[src/rtl/mul_issue_ctrl_pkg.sv]
// Shared types for the multiplier issue controller:
// opcode and state encodings plus operand/half-select helpers.
package mul_issue_ctrl_pkg;

  typedef enum logic [1:0] {
    OP_MUL    = 2'b00,
    OP_MULH   = 2'b01,
    OP_MULHSU = 2'b10,
    OP_MULHU  = 2'b11
  } mul_op_e;

  typedef enum logic [2:0] {
    S_IDLE,
    S_LAUNCH,
    S_WAIT,
    S_RESP,
    S_DRAIN
  } mul_state_e;

  localparam logic [1:0] TOK_NONE   = 2'b00;
  localparam logic [1:0] TOK_LAUNCH = 2'b01;

  function automatic logic sel_high(input mul_op_e op);
    return op != OP_MUL;
  endfunction

  function automatic logic rs1_signed(input mul_op_e op);
    return op != OP_MULHU;
  endfunction

  function automatic logic rs2_signed(input mul_op_e op);
    return (op == OP_MUL) || (op == OP_MULH);
  endfunction

endpackage

[src/rtl/mul_result_cache.sv]
// One-entry product cache keyed on operands and opcode.
// MUL hits any entry: the low half ignores signedness.
module mul_result_cache
  import mul_issue_ctrl_pkg::*;
#(
  parameter int DataWidth = 64
) (
  input  logic                   clk_i,
  input  logic                   rst_i,
  input  logic                   clr_i,
  input  logic                   wr_i,
  input  mul_op_e                wr_op_i,
  input  logic [DataWidth-1:0]   wr_rs1_i,
  input  logic [DataWidth-1:0]   wr_rs2_i,
  input  logic [2*DataWidth-1:0] wr_prod_i,
  input  mul_op_e                lk_op_i,
  input  logic [DataWidth-1:0]   lk_rs1_i,
  input  logic [DataWidth-1:0]   lk_rs2_i,
  output logic                   hit_o,
  output logic [2*DataWidth-1:0] prod_o
);

  logic                   valid_q;
  mul_op_e                op_q;
  logic [DataWidth-1:0]   rs1_q;
  logic [DataWidth-1:0]   rs2_q;
  logic [2*DataWidth-1:0] prod_q;

  always_ff @(posedge clk_i) begin
    if (rst_i) begin
      valid_q <= 1'b0;
      op_q    <= OP_MUL;
      rs1_q   <= '0;
      rs2_q   <= '0;
      prod_q  <= '0;
    end else if (clr_i) begin
      valid_q <= 1'b0;
    end else if (wr_i) begin
      valid_q <= 1'b1;
      op_q    <= wr_op_i;
      rs1_q   <= wr_rs1_i;
      rs2_q   <= wr_rs2_i;
      prod_q  <= wr_prod_i;
    end
  end

  assign hit_o = valid_q
              && (lk_rs1_i == rs1_q)
              && (lk_rs2_i == rs2_q)
              && ((lk_op_i == OP_MUL) || (lk_op_i == op_q));

  assign prod_o = prod_q;

endmodule

[src/rtl/mul_issue_ctrl.sv]
// Issue/sequencing controller for the pipelined multiplier:
// operand extension, launch token, watchdog, flush and result cache.
module mul_issue_ctrl
  import mul_issue_ctrl_pkg::*;
#(
  parameter int DataWidth     = 64,
  parameter int MulLatency    = 5,
  parameter int WatchdogSlack = 2
) (
  input  logic                   clk_i,
  input  logic                   rst_i,
  input  logic                   req_valid_i,
  input  logic [1:0]             req_op_i,
  input  logic [DataWidth-1:0]   req_rs1_i,
  input  logic [DataWidth-1:0]   req_rs2_i,
  input  logic [4:0]             req_rd_i,
  input  logic                   flush_i,
  output logic                   mul_hold_to_ex_o,
  output logic [DataWidth:0]     mul_multiplicand_o,
  output logic [DataWidth:0]     mul_multiplier_o,
  output logic [1:0]             mul_hold_flag_to_dp_o,
  input  logic                   mul_hold_end_from_dp_i,
  input  logic [2*DataWidth-1:0] mul_product_i,
  output logic                   resp_valid_o,
  output logic [DataWidth-1:0]   resp_data_o,
  output logic [4:0]             resp_rd_o,
  output logic                   mul_error_o
);

  localparam int WdLim = MulLatency + WatchdogSlack;
  localparam int WdW   = $clog2(WdLim + 1);
  localparam logic [WdW-1:0] WdLoad = WdW'(WdLim);

  mul_state_e           state_q;
  mul_op_e              op_q;
  logic [4:0]           rd_q;
  logic [DataWidth-1:0] rs1_q;
  logic [DataWidth-1:0] rs2_q;
  logic [WdW-1:0]       wdog_q;
  logic [WdW-1:0]       wdog_d;
  logic [DataWidth:0]   mcand_q;
  logic [DataWidth:0]   mplier_q;
  logic [1:0]           tok_q;
  logic                 resp_valid_q;
  logic [DataWidth-1:0] resp_data_q;
  logic [4:0]           resp_rd_q;
  logic                 err_q;

  mul_op_e                req_op;
  logic                   accept;
  logic                   end_tok;
  logic                   expire;
  logic                   in_flight;
  logic                   cache_hit;
  logic                   cache_wr;
  logic                   cache_clr;
  logic [2*DataWidth-1:0] cache_prod;
  logic [DataWidth:0]     ext_a;
  logic [DataWidth:0]     ext_b;

  function automatic logic [DataWidth-1:0] pick(
    input mul_op_e                op,
    input logic [2*DataWidth-1:0] p
  );
    return sel_high(op) ? p[2*DataWidth-1:DataWidth]
                        : p[DataWidth-1:0];
  endfunction

  assign req_op    = mul_op_e'(req_op_i);
  assign end_tok   = mul_hold_end_from_dp_i;
  assign accept    = (state_q == S_IDLE) && req_valid_i && !flush_i;
  assign in_flight = (state_q == S_LAUNCH) || (state_q == S_WAIT);
  assign wdog_d    = (wdog_q == '0) ? '0 : wdog_q - WdW'(1);
  assign expire    = (wdog_d == '0);

  assign ext_a = {rs1_signed(req_op) & req_rs1_i[DataWidth-1], req_rs1_i};
  assign ext_b = {rs2_signed(req_op) & req_rs2_i[DataWidth-1], req_rs2_i};

  // A flush or a lost token invalidates the entry so a replay relaunches.
  assign cache_wr  = (state_q == S_WAIT) && end_tok && !flush_i;
  assign cache_clr = (in_flight && flush_i)
                  || ((state_q == S_WAIT) && !end_tok && expire);

  mul_result_cache #(
    .DataWidth (DataWidth)
  ) u_cache (
    .clk_i     (clk_i),
    .rst_i     (rst_i),
    .clr_i     (cache_clr),
    .wr_i      (cache_wr),
    .wr_op_i   (op_q),
    .wr_rs1_i  (rs1_q),
    .wr_rs2_i  (rs2_q),
    .wr_prod_i (mul_product_i),
    .lk_op_i   (req_op),
    .lk_rs1_i  (req_rs1_i),
    .lk_rs2_i  (req_rs2_i),
    .hit_o     (cache_hit),
    .prod_o    (cache_prod)
  );

  always_ff @(posedge clk_i) begin
    if (rst_i) begin
      state_q      <= S_IDLE;
      op_q         <= OP_MUL;
      rd_q         <= '0;
      rs1_q        <= '0;
      rs2_q        <= '0;
      wdog_q       <= '0;
      mcand_q      <= '0;
      mplier_q     <= '0;
      tok_q        <= TOK_NONE;
      resp_valid_q <= 1'b0;
      resp_data_q  <= '0;
      resp_rd_q    <= '0;
      err_q        <= 1'b0;
    end else begin
      tok_q        <= TOK_NONE;
      resp_valid_q <= 1'b0;
      err_q        <= 1'b0;
      unique case (state_q)
        S_IDLE: begin
          err_q <= end_tok;
          if (accept) begin
            op_q  <= req_op;
            rd_q  <= req_rd_i;
            rs1_q <= req_rs1_i;
            rs2_q <= req_rs2_i;
            if (cache_hit) begin
              state_q      <= S_RESP;
              resp_valid_q <= 1'b1;
              resp_data_q  <= pick(req_op, cache_prod);
              resp_rd_q    <= req_rd_i;
            end else begin
              state_q  <= S_LAUNCH;
              mcand_q  <= ext_a;
              mplier_q <= ext_b;
              tok_q    <= TOK_LAUNCH;
              wdog_q   <= WdLoad;
            end
          end
        end
        S_LAUNCH: begin
          wdog_q  <= wdog_d;
          state_q <= flush_i ? S_DRAIN : S_WAIT;
        end
        S_WAIT: begin
          wdog_q <= wdog_d;
          if (flush_i) begin
            state_q <= end_tok ? S_IDLE : S_DRAIN;
          end else if (end_tok) begin
            state_q      <= S_RESP;
            resp_valid_q <= 1'b1;
            resp_data_q  <= pick(op_q, mul_product_i);
            resp_rd_q    <= rd_q;
          end else if (expire) begin
            state_q <= S_IDLE;
            err_q   <= 1'b1;
          end
        end
        S_RESP: begin
          err_q   <= end_tok;
          state_q <= S_IDLE;
        end
        S_DRAIN: begin
          wdog_q <= wdog_d;
          if (end_tok || expire) state_q <= S_IDLE;
        end
        default: state_q <= S_IDLE;
      endcase
    end
  end

  assign mul_hold_to_ex_o      = accept || in_flight;
  assign mul_multiplicand_o    = mcand_q;
  assign mul_multiplier_o      = mplier_q;
  assign mul_hold_flag_to_dp_o = tok_q;
  assign resp_valid_o          = resp_valid_q;
  assign resp_data_o           = resp_data_q;
  assign resp_rd_o             = resp_rd_q;
  assign mul_error_o           = err_q;

endmodule

[config.mk]
export PLATFORM = ihp-sg13g2
export DESIGN_NAME = mul_issue_ctrl
export DESIGN_NICKNAME = d
export VERILOG_FILES = /design/src/rtl/mul_issue_ctrl_pkg.sv /design/src/rtl/mul_result_cache.sv /design/src/rtl/mul_issue_ctrl.sv
export SDC_FILE = /design/constraint.sdc
export NUM_CORES = 1
export LEC_CHECK = 0
export BUFFER_PORTS_ARGS = -buffer_cell sg13g2_buf_2
export CAP_MARGIN = 10
export CORE_UTILIZATION = 39
export DETAILED_ROUTE_END_ITERATION = 10
export GPL_TIMING_DRIVEN = 0
export PLACE_DENSITY_LB_ADDON = 0.15
export SETUP_SLACK_MARGIN = 0.02
export SLEW_MARGIN = 20
export SYNTH_ARGS = -nofsm -noshare
export SYNTH_HDL_FRONTEND = slang
export SYNTH_SLANG_ARGS = --single-unit
[constraint.sdc]
create_clock -name clk_i -period 3.49 [get_ports clk_i]
set_clock_uncertainty 0.2 [all_clocks]
set_input_delay 0.698 -clock clk_i [delete_from_list [all_inputs] [get_ports clk_i]]
set_output_delay 0.698 -clock clk_i [all_outputs]
set_load 0.01 [all_outputs]
==> results of run 1 <==
==> layer usage <==
metal | wire, µm | vias to the layer above | share of wire (%) | global-route usage (%)
Metal5 | 290 | - | 0.18 | 0.142
Metal3 | 79000 | 496 | 50 | 22.1
Metal1 | - | 13600 | - | -
Metal4 | 4300 | 8 | 2.7 | 0.197
Metal2 | 74700 | 11900 | 47 | 26.7
==> stage by stage <==
stage	setup WS (ns)	power, mW	setup TNS [ns]	area [µm²]	hold WS [ns]
global route	0.0101	17.7	0	68600	0.0778
CTS	0.0725	17.3	0	68500	0.0694
global placement	0.385	10.9	0	62400	0.0766
floorplan	1.17	10.4	0	58200	0.0732
finish	0.136	17.2	0	68600	0.0868
detailed placement	-0.643	11.0	-56.12	64100	0.0818
==> worst paths after layout <==
| path | slack, ns | depth (start not counted) | endpoint | start |
|---|---|---|---|---|
| max | 0.14 | 14 | resp_data_o[48] | req_rs2_i[18] |
| min | 0.09 | 2 | u_cache.rs2_q[9] | rs2_q[9] |
| max reg2reg | 0.45 | 13 | resp_data_o[48] | u_cache.rs2_q[18] |
| min reg2reg | 0.09 | 2 | u_cache.rs2_q[9] | rs2_q[9] |
==> cells by family after synthesis <==
family	Yosys count
XOR/XNOR	45
buffers and inverters	251
other	2
flip-flops	602
multiplexers	69
AND/OR/NAND/NOR	1607
AO/OA/AOI/OAI	738
==> flip-flops by register name (all words and copies together), names as in the netlist, 64 cells and up <==
register and flops:
u_cache.prod_o 128, mul_multiplicand_o 65, mul_multiplier_o 65, resp_data_o 64, rs1_q 64, rs2_q 64, u_cache.rs1_q 64, u_cache.rs2_q 64
==> layout make-up <==
type                    instances  share of cell area (%)
plain buffers                 248                    3.88
clock buffers                  98                    6.48
inverters                       3                  0.0238
multi-input cells            2459                    31.6
flip-flops and latches        602                    43.0
tie cells                     603                    6.38
repair buffers                701                    8.68
==> worst max-delay path, stage by stage <==
cell,delay (ns)
buf_2,0.10
nand2b_1,0.19
nand4_1,0.29
nor4_2,0.30
nand4_1,0.40
nor3_2,0.16
a21oi_2,0.12
buf_8,0.12
buf_16,0.08
buf_1,0.37
buf_16,0.18
buf_1,0.15
nand2b_1,0.13
a21oi_2,0.06
==> placed cells by master (no fill, tap or decap), types with 5 or more instances in the layout <==
master    instances
a21oi_1         634
a21oi_2          32
buf_1           389
buf_16          108
buf_2           509
buf_4            28
buf_8            13
dfrbpq_1        602
mux2_1           69
nand2_1        1049
nand2b_1        367
nand3_1           7
nand4_1          51
nor2_1           17
nor2b_1          75
nor3_1           14
nor4_1           10
nor4_2            5
o21ai_1          70
tiehi           602
xnor2_1          30
xor2_1           15
==> timing repair <==
item	in CTS	in global routing
hold endpoints to repair	0	0
pin swaps	1	3
setup buffers	0	3
resized for setup	5	3
cloned	0	0
setup endpoints to repair	81	5
==> power groups by stage <==
stage / Sequential [mW] / Combinational [mW] / Clock [mW]
3_5_place_dp: 9.75 / 1.27 / 0
2_1_floorplan: 9.75 / 0.650 / 0
5_1_grt: 9.68 / 1.41 / 6.58
6_report: 9.67 / 1.28 / 6.28
3_3_place_gp: 9.74 / 1.18 / 0
4_1_cts: 9.67 / 1.28 / 6.32
==> results.ini, run 1 <==
[worst_hold_path]
min_path_type=flop to flop

[setup_path]
cp.required_ns=3.50
critPathLaunchType=primary input
setup.worst_path.class=primary input to flop
crit_path_end_kind=flop
critPathMaxFanout=8
critical_path_arrival_ns=3.37

[synth]
yosys_register_bits=602
synth_compound_area_share_pct=12.8
synth_simple_gate_area_share_pct=23.9
seq_area_frac_synth_pct=54.8
synthMuxAreaShare_pct=2.33
synth_ff_type=dfrbpq_1
synth-warning-count=1
synth.area.top_cells=dfrbpq_1, nand2_1, a21oi_1
syn_inst=3314
synth_cell_type_count=32
synth_commonest_cells=nand2_1, a21oi_1, dfrbpq_1
syn_avg_cell_area_um2=16.2
yosysMostFrequentCell=nand2_1
synth_top_cell_area_share_pct=54.8
syn_area_mm2=0.0538
synth_top_area_cell=dfrbpq_1
synth_comb_area_leader=simple AND/OR/NAND/NOR gates
synth-xor-area-share_pct=1.21

[finish]
num-nets-final=4979
final_cells=4714
syn_to_final_growth_pct=27.4
fill_cells=8009
drive_gt1_share_pct=14.8
regArea_mm2=0.0295
multi_input_area_mm2=0.0216
diodes=0
final_util_pct=50.4

[detailed_routing]
num_vias=26000
vias_per_cell=5.52
drtPass1Iterations=6
routedWlPerCell_um=33.6
drc=0
ant_nets=0
drt_iter0_drc=1439
wl_um=158000

[global_routing]
grt_usage_pct=12.2
grt_pass1_wl_um=223000
grt_remaining_overflow=0
antenna_found_initial=1
grt_max_degree=17
grt_pass1_vias=27000

[sta]
tightest_slew_ns=0.586
rsz0062_at_grt=yes
setup-violations-final=0
hold_violations=0
slew_viol_final=0
post-route-period-util_pct=96.1
period_minus_slack_ns=3.35
drv_fanout=1
maxSlewHeadroom_pct=76.6
fmaxAchievable_mhz=298

[run_status]
failed_checks=fanout limit
outcome=finished, violations left

[floorplan]
rows=97
dieArea_mm2=0.165
core_mm2=0.136
die_h_um=406
start_util_pct=39.6
ios=472
n_tap_cell=0
die_w_um=406

[clock_network]
cts_buffer_depth=3
cts_tree=built
clk_latency_ns=0.34
numClockSinks=602
cts_root_buffer=buf_16
cts_hold_buf=0
cts_made_buffers=93
cts.reportedPaths.clkPinSlew_ns=0.02
cts_max_level=4

[place]
place.gp.congestion=0.558
dpl.hpwl_um=130000
place_inst=4613
port_buffers=463

[pwr]
intPower_mw=14.2
switching_power_mw=3.05
switching_share_pct=17.7
p_per_area_mw_per_mm2=251
clkPwrFrac_pct=36.4
ir_worst_vdd_v=0.0153
seq_power_share_pct=56.1
pwr-share-comb_pct=7.4
p_leak_nw=4530

[flow_run]
drv_cap=0

Note: power is estimated with default switching activity, not from simulation.
==> inputs of run 2 (changes only) <==
ABC_AREA = 1   (was unset)
CAP_MARGIN = 20   (was 10)
==> run 2 against run 1 <==
Against the previous run: the run still ends with fanout limit unresolved; sequential power rose by 11%; non-clock buffer count rose by 22; worst hold slack barely moved; clock power barely moved; utilization fell by 1.3 points; cell count rose by 7.1%; cell area rose by 5.1%; die area rose by 6.7%; global-route usage barely moved; fmax rose by 4.0%; register-to-register slack improved by 0.11 ns; largest cell class unchanged.
==> results.ini, run 2 <==
[run_status]
outcome=finished, violations left
failed_checks=fanout limit

[floorplan]
ios=472  ; unchanged
n_tap_cell=0  ; unchanged
core_mm2=0.147  ; +7.9%
rows=101  ; +4.1%
die_w_um=420  ; +3.3%
dieArea_mm2=0.176  ; +6.7%
start_util_pct=39.4  ; -0.19 points
die_h_um=420  ; +3.3%

[sta]
post-route-period-util_pct=92.4  ; -3.7 points
maxSlewHeadroom_pct=76.4  ; -0.28 points
drv_fanout=1  ; unchanged
slew_viol_final=0  ; unchanged
fmaxAchievable_mhz=310  ; +4.0%
fin_hold_ws_ns=0.0865  ; -0.000296 ns
setup-violations-final=0  ; unchanged
rsz0062_at_grt=no
period_minus_slack_ns=3.23  ; -0.128 ns
tightest_slew_ns=0.593  ; +0.00691 ns
hold_violations=0  ; unchanged

[place]
port_buffers=414  ; -11%
dpl.hpwl_um=142000  ; +9.4%
placed_cell_area_mm2=0.0676  ; +5.5%
place.gp.congestion=0.595  ; +6.6%

[clock_network]
cts_tree=built
cts_made_buffers=93  ; unchanged
cts.reportedPaths.clkPinSlew_ns=0.02  ; about the same
numClockSinks=602  ; unchanged
cts_max_level=4  ; unchanged
postCtsSetupBuffers=0  ; unchanged
clk_latency_ns=0.34  ; about the same
cts_buffer_depth=3  ; unchanged
cts_root_buffer=buf_16

[global_routing]
antenna_found_initial=0  ; -1
grt_pass1_wl_um=238000  ; +6.7%
grt_remaining_overflow=0  ; unchanged
grt_max_degree=17  ; unchanged
grt_usage_pct=12.2  ; about the same
grt_pass1_vias=28900  ; +6.9%

[synth]
synth-warning-count=1  ; unchanged
syn_area_mm2=0.0578  ; +7.4%
synth_comb_area_leader=simple AND/OR/NAND/NOR gates
synth_top_area_cell=dfrbpq_1
synthMuxAreaShare_pct=2.01  ; -0.32 points
syn_avg_cell_area_um2=15.6  ; -3.9%
synth.area.top_cells=dfrbpq_1, a21oi_1, o21ai_1
synth_commonest_cells=dfrbpq_1, nand2_1, a21oi_1
yosysMostFrequentCell=dfrbpq_1
synth_cell_type_count=34  ; +6.3%
synth_top_cell_area_share_pct=51.0  ; -3.8 points
seq_area_frac_synth_pct=51.0  ; -3.8 points
synth_simple_gate_area_share_pct=18.6  ; -5.3 points
synth_ff_type=dfrbpq_1
yosys_register_bits=602  ; unchanged
synth_compound_area_share_pct=16.3  ; +3.5 points
syn_inst=3702  ; +12%
synth-xor-area-share_pct=0.854  ; -0.36 points

[finish]
diodes=0  ; unchanged
drive_gt1_share_pct=17.8  ; +3.0 points
final_area_mm2=0.0721  ; +5.1%
final_cell_mix=dfrbpq_1, tiehi, nand2_1
largest_reg_flops=128  ; unchanged
syn_to_final_growth_pct=24.7
num-nets-final=5316  ; +6.8%

[setup_path]
setup.worst_path.class=primary input to output port
worstSetupStartpoint=flush_i
critical_path_arrival_ns=2.33  ; -1.04 ns
critPathMaxFanout=8  ; unchanged
reg2reg_depth=20  ; +7
crit_top_cell=buf_2
path_cells=buf_1 -> nor2b_1 -> nand2_2 -> buf_4 -> buf_2 -> buf_2 -> buf_2 -> buf_2 -> buf_1 -> nand2_1 -> buf_2
cp_num_cells=11  ; -3
cp_top_family=buffers and inverters
critPathLaunchType=primary input
cpPeakStageDelay_ns=0.24  ; -0.16 ns
cp_num_buf_inv=8  ; +2
crit_path_end_kind=output port
cp.required_ns=2.59  ; -0.91 ns
timing.rr.start=u_cache.rs1_q[51]
worst_path_max_delay_cell=buf_1

[detailed_routing]
wl_metal4_um=10700  ; +150%
ant_nets=0  ; unchanged
wl_um=170000  ; +7.7%
drtPass1Iterations=5  ; -1
wl_metal3_um=74900  ; -5.1%
routedWlPerCell_um=33.7  ; +0.50%
num_vias=29000  ; +11%
vias_per_cell=5.74  ; +3.9%
drc=0  ; unchanged
wl_metal2_um=84100  ; +13%
drt_iter0_drc=1935  ; +34%

[flow_run]
drv_cap=0  ; unchanged

[pwr]
p_leak_nw=5060  ; +12%
ir_worst_vdd_v=0.00728  ; -52%
p_per_area_mw_per_mm2=285  ; +13%

[worst_hold_path]
min_path_type=flop to flop
hp-start=rs2_q[20]
hold_depth=2  ; unchanged

## run 2: layer usage
metal	track usage (%)	up-vias	share of wire [%]
Metal3	19.5	975	44
Metal2	29.1	13300	49
Metal5	0.0673	-	0.34
Metal4	1.14	29	6.3
Metal1	-	14700	-
## run 2: logic make-up after synthesis
| family | after synthesis |
|---|---|
| and+or+nand+nor | 1253 |
| AOI/OAI and AO/OA | 1018 |
| buffers and inverters | 729 |
| DFF | 602 |
| muxes | 64 |
| xor gates and xnor gates | 34 |
| other | 2 |
## run 2: final timing paths
path | to | slack (ns)
setup reg to reg | mul_multiplicand_o[48] | 0.56
setup / recovery | mul_hold_to_ex_o | 0.26
hold reg to reg | u_cache.rs2_q[20] | 0.09
hold / removal | u_cache.rs2_q[20] | 0.09
## run 2: repair_timing
action                     4_1_cts  5_1_grt
hold buffers                     0        0
gates resized for setup          0        2
setup endpoints to repair        0        9
## run 2: through the flow
stage | worst slack, ns | total power, mW | utilization (%) | TNS, ns | cells
global route | 0.126 | 21.2 | 49.1 | 0 | 5051
floorplan | 1.18 | 12.9 | - | 0 | 4303
detailed placement | -0.335 | 14.3 | 46.1 | -2.94 | 4953
global placement | 0.539 | 14.1 | 44.9 | 0 | 4717
finish | 0.264 | 20.5 | 49.1 | 0 | 5051
CTS | 0.0721 | 20.6 | 49.1 | 0 | 5051
## run 2: area by class of cell
class,count,area (µm²)
timing repair buffer,650,5470
tie,603,4380
sequential,602,29500
fill,8750,74700
buffer,321,4140
clock buffer,98,4450
multi-input combinational,2369,21900
inverter,408,2300
## run 2: where the power goes
| part | switching [mW] | internal [mW] |
|---|---|---|
| Sequential | 0.223 | 10.5 |
| Clock | 2.18 | 4.08 |
| Combinational | 2.15 | 1.39 |
## run 2: tightest hold or removal path, stage by stage, from the launching register on
cell	delay [ns]
dfrbpq_1	0.16
inv_1	0.04
a21oi_1	0.05
==> inputs of run 3 (changes only) <==
GPL_TIMING_DRIVEN = unset   (was 0)
PLACE_DENSITY = 0.64   (was unset)
PLACE_DENSITY_LB_ADDON = unset   (was 0.15)
==> run 3 against run 2 <==
Against the previous run: the flow still finishes with violations (fanout limit); flip-flop and latch count did not move; count of clock-buffer cells in the layout did not move; cell count fell by 2.5%; clock power barely moved; sequential power barely moved; fmax rose by 13%; combinational power fell by 15%; worst hold slack got worse by 0.0087 ns; highest routed layer unchanged; register-to-register slack improved by 0.09 ns; non-clock buffer count fell by 126; utilization fell by 1.7 points; critical path depth rose by 2.
==> results.ini, run 3 (synthesized netlist as in run 2, its figures left out) <==
[sta]
tns_ns=0  ; unchanged
drv_fanout=1  ; unchanged
tightest_slew_ns=0.507  ; -0.0863 ns
rsz0062_at_grt=no
period_minus_slack_ns=2.84  ; -0.381 ns
maxSlewHeadroom_pct=79.8  ; +3.4 points
post-route-period-util_pct=81.5  ; -11 points
setup-violations-final=0  ; unchanged
slew_viol_final=0  ; unchanged
hold_violations=0  ; unchanged
fmaxAchievable_mhz=352  ; +13%
fin_hold_ws_ns=0.0778  ; -0.00873 ns
worst_slack_ns=0.645  ; +0.381 ns

[finish]
diodes=0  ; unchanged
final_cell_mix=dfrbpq_1, tiehi, nand2_1
drive_gt1_share_pct=15.6  ; -2.2 points
final_area_mm2=0.0695  ; -3.5%
multi_input_area_mm2=0.0219  ; unchanged
num-nets-final=5190  ; -2.4%
regArea_mm2=0.0295  ; unchanged
fill_cells=8760  ; +0.11%
final_cells=4925  ; -2.5%
final_util_pct=47.4  ; -1.7 points
largest_reg_flops=128  ; unchanged
syn_to_final_growth_pct=20.3

[clock_network]
cts_hold_buf=0  ; unchanged
cts_tree=built
ctsResizeCount=0  ; unchanged
clk_latency_ns=0.34  ; about the same
numClockSinks=602  ; unchanged
cts_made_buffers=93  ; unchanged
cts_root_buffer=buf_16
cts_buffer_depth=3  ; unchanged
postCtsSetupBuffers=0  ; unchanged
cts_max_level=4  ; unchanged
cts.reportedPaths.clkPinSlew_ns=0.03  ; about the same

[run_status]
failed_checks=fanout limit
outcome=finished, violations left

[global_routing]
grt_pass1_vias=27900  ; -3.4%
grt_max_degree=17  ; unchanged
grt_remaining_overflow=0  ; unchanged
grt_usage_pct=10.5  ; -1.7 points
grt_pass1_wl_um=211000  ; -11%
antenna_found_initial=0  ; unchanged

[detailed_routing]
wl_metal2_um=71100  ; -15%
wl_metal4_um=7080  ; -34%
wl_um=146000  ; -14%
vias_per_cell=5.63  ; -1.8%
drt_iter0_drc=1763  ; -8.9%
drc=0  ; unchanged
ant_nets=0  ; unchanged
routedWlPerCell_um=29.7  ; -12%
num_vias=27700  ; -4.3%
wl_metal3_um=67800  ; -9.5%
drtPass1Iterations=5  ; unchanged

[flow_run]
drv_cap=0  ; unchanged

[pwr]
seq_power_share_pct=53.8  ; +1.6 points
clkPwrFrac_pct=31.2  ; +0.7 points
intPower_mw=15.7  ; -1.6%
p_per_area_mw_per_mm2=287  ; +1.0%
pwr-share-comb_pct=15.1  ; -2.2 points
switching_share_pct=21.4  ; -0.81 points
ir_worst_vdd_v=0.0117  ; +60%
power_mw=20.0  ; -2.6%
p_leak_nw=5180  ; +2.4%
switching_power_mw=4.28  ; -6.1%

[place]
dp_slack_ns=0.386  ; +0.722 ns
dpl.hpwl_um=121000  ; -15%
placed_cell_area_mm2=0.0651  ; -3.8%
place_inst=4827  ; -2.5%
port_buffers=470  ; +14%
place.gp.congestion=0.584  ; -1.9%

[setup_path]
reg2reg_depth=13  ; -35%
critPathLaunchType=flop
worstSetupStartpoint=state_q[0]
crit_path_end_kind=flop
critical_path_arrival_ns=2.86  ; +0.53 ns
timing.rr.start=state_q[0]
critPathMaxFanout=8  ; unchanged
cp.required_ns=3.50  ; +0.91 ns
setup.worst_path.class=flop to flop

[worst_hold_path]
min_path_type=flop to flop
hp-start=rs2_q[55]
hold_depth=2  ; unchanged

[floorplan]
ios=472  ; unchanged
rows=101  ; unchanged
core_mm2=0.147  ; unchanged
die_w_um=420  ; unchanged
die_h_um=420  ; unchanged
n_tap_cell=0  ; unchanged
dieArea_mm2=0.176  ; unchanged
start_util_pct=39.4  ; unchanged

==> run 3: worst paths after layout <==
check,end,slack [ns]
max,u_cache.rs1_q[5],0.65
min,u_cache.rs2_q[55],0.08
max reg2reg,u_cache.rs1_q[5],0.65
min reg2reg,u_cache.rs2_q[55],0.08
==> run 3: final cells by class <==
type                       instances  share of cell area, %
multi-input combinational       2369                   31.4
sequential                       602                   42.4
tie                              603                   6.29
timing repair buffer             845                   10.1
clock buffer                      98                   6.39
inverter                         408                   3.31
==> run 3: power groups by stage <==
stage / clock [mW] / sequential (mW) / combinational [mW]
floorplan: 0 / 10.8 / 2.12
global placement: 0 / 10.8 / 2.95
detailed placement: 0 / 10.8 / 2.98
CTS: 6.30 / 10.7 / 3.00
global route: 6.55 / 10.8 / 3.35
finish: 6.23 / 10.7 / 3.01
==> run 3: worst max-delay path, cell delays in order (launching register included) <==
cell and delay (ns):
dfrbpq_1 0.22, nor2_2 0.11, inv_1 0.06, nor2_1 0.30, inv_1 0.10, nor3_2 0.41
buf_1 0.26, buf_1 0.17, buf_1 0.17, buf_1 0.18, buf_1 0.18, buf_1 0.19
o21ai_1 0.08, a21oi_1 0.08
==> run 3: layer usage <==
metal / GRT usage (%) / vias up / part of all wire [%]
Metal1: - / 14400 / -
Metal2: 24.4 / 12400 / 49
Metal3: 17.7 / 852 / 46
Metal4: 0.462 / 39 / 4.8
Metal5: 0.0173 / - / 0.19
